[src/rtl/instruction_fetch.sv]
// RV32I IF stage: PC generation, 1-cycle BRAM read, one-entry skid buffer and redirect handling.
// Optional FETCH_PERF_COUNTERS_EN adds the perf_fetched/perf_stalled counters (tied to 0 otherwise).
module instruction_fetch #(
  parameter logic [31:0] RESET_VECTOR = 32'h0000_0000,
  parameter logic [31:0] NOP_INST     = 32'h0000_0013
) (
  input  logic        clk,
  input  logic        reset,
  input  logic        stall,
  input  logic        redirect,
  input  logic [31:0] redirect_pc,
  output logic [31:0] im_addr,
  output logic        im_re,
  input  logic [31:0] im_data,
  output logic [31:0] inst_out,
  output logic [31:0] pc_out,
  output logic        valid_out,
  output logic        exception_fetch_misaligned,
  output logic [31:0] perf_fetched,
  output logic [31:0] perf_stalled
);

  // Handshake: an output beat is transferred on every cycle with valid_out=1
  // and stall=0; with stall=1 the same beat is presented again next cycle.
  // A redirect kills whatever is shown in its own cycle.

  logic [31:0] fetch_pc;
  logic        pending_valid;
  logic [31:0] pending_pc;
  logic        pending_fault;
  logic        hold_valid;
  logic [31:0] hold_inst;
  logic [31:0] hold_pc;
  logic        hold_fault;
  logic        issue;
  logic [31:0] pending_inst;

  assign im_addr      = redirect ? redirect_pc : fetch_pc;
  assign issue        = redirect | ~stall;
  assign im_re        = issue & (im_addr[1:0] == 2'b00);
  assign pending_inst = pending_fault ? NOP_INST : im_data;
  assign valid_out    = (hold_valid | pending_valid) & ~reset;

  always_comb begin
    inst_out                   = NOP_INST;
    pc_out                     = pending_pc;
    exception_fetch_misaligned = 1'b0;
    if (hold_valid) begin
      inst_out                   = hold_inst;
      pc_out                     = hold_pc;
      exception_fetch_misaligned = hold_fault;
    end else if (pending_valid) begin
      inst_out                   = pending_inst;
      pc_out                     = pending_pc;
      exception_fetch_misaligned = pending_fault;
    end
  end

  always_ff @(posedge clk or posedge reset) begin
    if (reset) begin
      fetch_pc      <= RESET_VECTOR;
      pending_valid <= 1'b0;
      pending_pc    <= RESET_VECTOR;
      pending_fault <= 1'b0;
      hold_valid    <= 1'b0;
      hold_inst     <= NOP_INST;
      hold_pc       <= RESET_VECTOR;
      hold_fault    <= 1'b0;
    end else if (redirect) begin
      hold_valid    <= 1'b0;
      pending_valid <= 1'b1;
      pending_pc    <= redirect_pc;
      pending_fault <= (redirect_pc[1:0] != 2'b00);
      fetch_pc      <= redirect_pc + 32'd4;
    end else if (!stall) begin
      hold_valid    <= 1'b0;
      pending_valid <= 1'b1;
      pending_pc    <= fetch_pc;
      pending_fault <= (fetch_pc[1:0] != 2'b00);
      fetch_pc      <= fetch_pc + 32'd4;
    end else if (pending_valid && !hold_valid) begin
      // BRAM data is only valid for one cycle, so park it before it is lost.
      hold_valid    <= 1'b1;
      hold_inst     <= pending_inst;
      hold_pc       <= pending_pc;
      hold_fault    <= pending_fault;
      pending_valid <= 1'b0;
    end
  end

`ifdef FETCH_PERF_COUNTERS_EN
  logic [31:0] fetched_cnt;
  logic [31:0] stalled_cnt;

  always_ff @(posedge clk or posedge reset) begin
    if (reset) begin
      fetched_cnt <= 32'h0;
      stalled_cnt <= 32'h0;
    end else if (valid_out && !redirect) begin
      if (stall) stalled_cnt <= stalled_cnt + 32'd1;
      else       fetched_cnt <= fetched_cnt + 32'd1;
    end
  end

  assign perf_fetched = fetched_cnt;
  assign perf_stalled = stalled_cnt;
`else
  assign perf_fetched = 32'h0;
  assign perf_stalled = 32'h0;
`endif

endmodule

[config.mk]
export PLATFORM = ihp-sg13g2
export DESIGN_NAME = instruction_fetch
export DESIGN_NICKNAME = d
export VERILOG_FILES = /design/src/rtl/instruction_fetch.sv
export SDC_FILE = /design/constraint.sdc
export NUM_CORES = 1
export LEC_CHECK = 0
export BUFFER_PORTS_ARGS = -buffer_cell sg13g2_buf_2
export CAP_MARGIN = 20
export CORE_UTILIZATION = 38
export CTS_CLUSTER_SIZE = 8
export DETAILED_ROUTE_END_ITERATION = 10
export GPL_TIMING_DRIVEN = 0
export PLACE_DENSITY_LB_ADDON = 0.12
export SKIP_CTS_REPAIR_TIMING = 1
export SYNTH_ARGS = -nofsm -noshare
export SYNTH_HDL_FRONTEND = slang
export SYNTH_SLANG_ARGS = --single-unit
[constraint.sdc]
create_clock -name clk -period 2.9 [get_ports clk]
set_input_delay 0.435 -clock clk [delete_from_list [all_inputs] [get_ports clk]]
set_output_delay 0.435 -clock clk [all_outputs]
set_load 0.03 [all_outputs]
==> metrics.cfg, run 1 <==
[outcome]
outcome=finished with violations
violations=fanout limit

[floorplanning]
die_y_um=219
num_rows=48
pin_count=231
core-area_um2=33200
tapCellCount=0
die-area_um2=47800
start_util_pct=38.6
die_w_um=219

[drt]
firstDrtPassIters=4
drt_wl_total_mm=32.6
wl_metal2_mm=16.7
dr_wl_metal3_mm=15.7
ant_nets=0
routed-wl-metal4_um=200
drc=0
drt_iter0_drc=191
wire_per_inst_um=30.5
vias=5834
viasPerCell=5.46

[sta]
fmax_mhz=372
slew_headroom_pct=88.9
setup-violations-final=0
drv_fanout=1
worst_pin_slew_ns=0.279
min_period_over_period_pct=92.8
finClkSkew_ns=0.00807
drv_slew=0
hold_viol_final=0
post-route-min-period_ns=2.69
holdWs_ns=0.245
rsz0062_at_grt=false

[cts]
cts_sinks=132
clockBufferDepth=3
cts_tree=done
numCtsBuffers=49
clockRootBuffer=buf_8
clkTransAtPathRegs_ns=0.02
clk_latency_ns=0.37
htreeDepth=5

[global_route]
antenna_found_initial=0
grt_pass1_wl_mm=48.2
grt_max_degree=17
grt_usage_pct=9.02
grt_overflow=0
grt_pass1_vias=6534

[synthesis]
synthDistinctLibCells=31
syn_inst=725
syn_area_um2=12800
yosys_register_bits=132
yosysSeqAreaShare_pct=50.5
avgSynthCellArea_um2=17.7
yosysWarnings=1

[run]
cap_violations=0

[layout]
final_cells=1069
num_antenna_cells=0
drive_gt1_share_pct=22.1
n_fill_cell=1928
fin_nets=1135
utilization_pct=50.4
stdcell_area_um2=16700
area_growth_pct=30.8

[setup_path]
endpoint_kind=output pin
path_buf_inv=9
crit_type=in2out
crit_path_max_incr_delay_ns=0.25
cp_max_fo=8
slowest_stage=mux2_1
path_cells=buf_8 > buf_16 > buf_1 > buf_2 > buf_1 > buf_2 > buf_2 > buf_2 > mux2_1 > nor3_1 > buf_2
cpLargestDelayFamily=buffers and inverters
cp.required_ns=2.47
crit_top_cell=buf_2
arrival_ns=2.26
start_kind=input pin

[placed_design]
dpl_cell_area_um2=15200
dpl.cell_count=1016
port_buffers=165
dp.final_hpwl_mm=25.9
gp_congestion=0.557

[power_and_ir_drop]
leakage_nw=1140
switchingPower_mw=1.35
seqPwrFrac_pct=47.5
peakVddDrop_uv=9060
swShare_pct=21.7
power_mw=6.24
pwr-share-comb_pct=15.4
cellPowerDensity_nw_per_um2=373
intPower_mw=4.89
clkPwrFrac_pct=37.1

[worst_hold_path]
hp-class=in2reg

==> worst register-to-register path, delay by kind of cell (launching register included) <==
family,cells,stage delay (ns)
AND/OR/NAND/NOR,2,0.26
buffers and inverters,7,1.26
AO/OA/AOI/OAI,1,0.12
flip-flops,1,0.16
==> cell usage after synthesis, drive strengths merged <==
| cell | count | area (um^2) |
|---|---|---|
| dfrbpq | 132 | 6470 |
| buf | 119 | 973 |
| mux2 | 117 | 2120 |
| nand2 | 86 | 624 |
| o21ai | 46 | 417 |
| inv | 38 | 207 |
| a22oi | 32 | 347 |
| a21oi | 30 | 272 |
| nor2 | 29 | 210 |
| xnor2 | 18 | 261 |
| nor3 | 12 | 131 |
| xor2 | 9 | 131 |
| a21o | 8 | 102 |
| nand3 | 8 | 72.6 |
| nand4 | 8 | 87.1 |
| nor4 | 7 | 109 |
| nand2b | 6 | 54.4 |
| and2 | 5 | 45.4 |
| nor2b | 4 | 36.3 |
| and4 | 3 | 43.5 |
| or2 | 3 | 27.2 |
| and3 | 2 | 25.4 |
| nand3b | 1 | 12.7 |
| or3 | 1 | 12.7 |
| tielo | 1 | 7.26 |
==> layout by cell type (no fill, tap or decap), drive strengths merged, types with 9 or more instances in the layout <==
| cell type | n |
|---|---|
| nor2 | 29 |
| o21ai | 46 |
| xnor2 | 18 |
| xor2 | 9 |
| buf | 396 |
| a21oi | 30 |
| a22oi | 32 |
| inv | 42 |
| mux2 | 117 |
| tielo | 64 |
| nor3 | 12 |
| nand2 | 86 |
| dfrbpq | 132 |
==> final cells by class <==
cell class | count | area, um^2 | area share (%)
Sequential cell | 132 | 6470 | 38.6
Multi-Input combinational cell | 435 | 5150 | 30.7
Timing Repair Buffer | 228 | 1960 | 11.7
Clock buffer | 49 | 1500 | 8.99
Buffer | 119 | 973 | 5.81
Tie cell | 64 | 464 | 2.78
Inverter | 38 | 207 | 1.24
Clock inverter | 4 | 21.8 | 0.130
==> kinds of logic after synthesis <==
group | count (synthesis) | share of synthesized area, %
and+or+nand+nor | 175 | 11.7
DFF | 132 | 50.5
AOI/OAI and AO/OA | 116 | 8.89
xor gates and xnor gates | 27 | 3.06
muxes | 117 | 16.6
other | 1 | 0.0567
buffers and inverters | 157 | 9.22
==> registers in the layout (all words and copies together), names as in the netlist <==
name / flops
pending_pc: 32
hold_pc: 32
hold_inst: 32
pending_valid: 1
pending_fault: 1
hold_fault: 1
fetch_pc: 32
hold_valid: 1
==> power by group through the flow <==
stage	clock [mW]	sequential, mW	combinational (mW)
2_1_floorplan	0	2.96	0.665
3_3_place_gp	0	3.00	0.935
3_5_place_dp	0	2.97	0.968
4_1_cts	2.33	2.96	0.971
5_1_grt	2.43	2.98	1.05
6_report	2.31	2.96	0.964
==> per-layer routing <==
layer / share of wire, % / GRT usage [%]
Metal5: 0 / 0
Metal3: 48 / 15.6
Metal4: 0.61 / 0
Metal2: 51 / 21.0
==> worst paths after layout <==
path | endpoint | cells past startpoint | slack (ns) | start
max | im_re | 11 | 0.21 | redirect
min | hold_inst[18]$_DFFE_PP0P_ | 3 | 0.24 | im_data[18]
max reg2reg | hold_inst[5]$_DFFE_PP0P_ | 10 | 0.98 | hold_valid$_DFFE_PP0P_
min reg2reg | hold_inst[28]$_DFFE_PP0P_ | 2 | 0.28 | hold_inst[28]$_DFFE_PP0P_
max in group asynchronous | hold_inst[23]$_DFFE_PP0P_ | 6 | 1.61 | reset
min in group asynchronous | hold_inst[30]$_DFFE_PP0P_ | 4 | 0.62 | reset
==> through the flow <==
step	setup TNS, ns	worst slack, ns
floorplan	0	0.00141
global placement	-140.17	-1.11
detailed placement	0	0.00147
CTS	-0.00939	-0.00939
global route	0	0.0106
finish	0	0.209
(Power assumes the default switching activity.)
==> inputs of run 2 (changes only) <==
--- a/config.mk
+++ b/config.mk
@@ -11,7 +11,7 @@
 export CTS_CLUSTER_SIZE = 8
 export DETAILED_ROUTE_END_ITERATION = 10
 export GPL_TIMING_DRIVEN = 0
-export PLACE_DENSITY_LB_ADDON = 0.12
+export PLACE_DENSITY = 0.65
 export SKIP_CTS_REPAIR_TIMING = 1
 export SYNTH_ARGS = -nofsm -noshare
 export SYNTH_HDL_FRONTEND = slang
==> metrics.cfg, run 2 (synthesized netlist as in run 1, its figures left out) <==
[setup_path]
slowest_stage=mux2_1
start_kind=input pin
endpoint_kind=output pin
path_cells=buf_8 > buf_16 > buf_2 > buf_2 > buf_2 > buf_2 > buf_2 > buf_2 > buf_2 > mux2_1 > nor3_2 > buf_2
crit_path_max_incr_delay_ns=0.24
r2r-start=hold_valid$_DFFE_PP0P_
crit_type=in2out
cp.required_ns=2.47
crit_top_cell=buf_2
cp-startpoint=redirect
cp_max_fo=8
arrival_ns=2.25

[outcome]
violations=fanout limit
outcome=finished with violations

[sta]
setup-violations-final=0
rsz0062_at_grt=false
min_period_over_period_pct=92.7
finClkSkew_ns=0.0148
hold_viol_final=0
drv_slew=0
post-route-min-period_ns=2.69
drv_fanout=1
worst_pin_slew_ns=0.405
slew_headroom_pct=83.9
holdWs_ns=0.245
worst_slack_ns=0.212
fmax_mhz=372

[cts]
clk_latency_ns=0.37
clkTransAtPathRegs_ns=0.02
numCtsBuffers=49
cts_tree=done
cts_sinks=132
clockRootBuffer=buf_8
htreeDepth=5
clockBufferDepth=3

[layout]
num_antenna_cells=0
layout_common_cells=178 x buf_2, 164 x buf_1, 132 x dfrbpq_1, 117 x mux2_1, 86 x nand2_1
stdcell_area_um2=16800
drive_gt1_share_pct=22.4
mostFrequentLayoutCell=buf_2
fin_nets=1136
area_growth_pct=30.9

[drt]
viasPerCell=5.70
drt_wl_total_mm=32.9
vias=6100
drc=0
firstDrtPassIters=4
wire_per_inst_um=30.7
drt_iter0_drc=293
ant_nets=0

[floorplanning]
core-area_um2=33200
die_y_um=219
die_w_um=219
num_rows=48
pin_count=231
tapCellCount=0
die-area_um2=47800
start_util_pct=38.6

[placed_design]
gp_congestion=0.562
dp_slack_ns=-0.377
dp.final_hpwl_mm=26.2
dpl_cell_area_um2=15200
port_buffers=165

[global_route]
grt_most_used_layer=Metal2
grt_overflow=0
antenna_found_initial=0
grt_util_metal4_pct=0.0645
grtUsagemetal2_pct=22.4
grt_pass1_vias=6563
grt_max_degree=17
grt_usage_pct=9.13
grt_pass1_wl_mm=49.1
grt_use_metal3_pct=14.9

[worst_hold_path]
hold_start=im_data[18]
hp-class=in2reg

[power_and_ir_drop]
leakage_nw=1140
cellPowerDensity_nw_per_um2=373
peakVddDrop_uv=3670

[run]
cap_violations=0

-- run 2: cell count changes in the layout (fill, tap and decap cells not counted), sizes merged --
cell and delta:
buf +1
-- run 2: per-stage QoR --
| stage | setup TNS, ns | total power [mW] | cells | utilization (%) |
|---|---|---|---|---|
| after CTS | -0.858 | 6.26 | 1070 | 50.5 |
| after detailed placement | -0.826 | 3.95 | 1017 | 45.9 |
| final | 0 | 6.24 | 1070 | 50.5 |
| after global placement | -131.98 | 3.93 | 953 | 44.5 |
| after global routing | 0 | 6.46 | 1070 | 50.5 |
| after floorplan | 0 | 3.62 | 788 | - |
-- run 2: worst max-delay path, delay by kind of cell --
kind / cells / cell delay (ns)
buf+inv: 10 / 1.43
mux: 1 / 0.24
simple gates: 1 / 0.14
-- run 2: area by class of cell --
cell class / count / area [um^2]
timing repair buffer: 229 / 1970
sequential: 132 / 6470
multi-input combinational: 435 / 5150
clock inverter: 4 / 21.8
buffer: 119 / 973
fill: 1898 / 16400
tie: 64 / 464
clock buffer: 49 / 1500
inverter: 38 / 207
-- run 2: worst paths after layout --
| path | end | slack [ns] | depth (start not counted) |
|---|---|---|---|
| min in group asynchronous | pending_pc[31]$_DFFE_PP0P_ | 0.50 | 3 |
| max | im_re | 0.21 | 12 |
| max in group asynchronous | hold_pc[3]$_DFFE_PP0P_ | 1.81 | 5 |
| min | hold_inst[18]$_DFFE_PP0P_ | 0.24 | 3 |
| max reg2reg | hold_inst[5]$_DFFE_PP0P_ | 0.98 | 10 |
| min reg2reg | hold_inst[3]$_DFFE_PP0P_ | 0.28 | 2 |
-- run 2: metal layers --
metal | vias up | wire (um)
Metal5 | - | 0
Metal3 | 121 | 14900
Metal4 | 0 | 812
Metal2 | 2859 | 17100
Metal1 | 3120 | -
-- run 2: report_power, final --
group | switching (mW) | total [mW] | internal (mW)
clock network | 0.674 | 2.31 | 1.64
logic | 0.567 | 0.970 | 0.403
registers | 0.114 | 2.96 | 2.85
total | 1.36 | 6.24 | 4.89
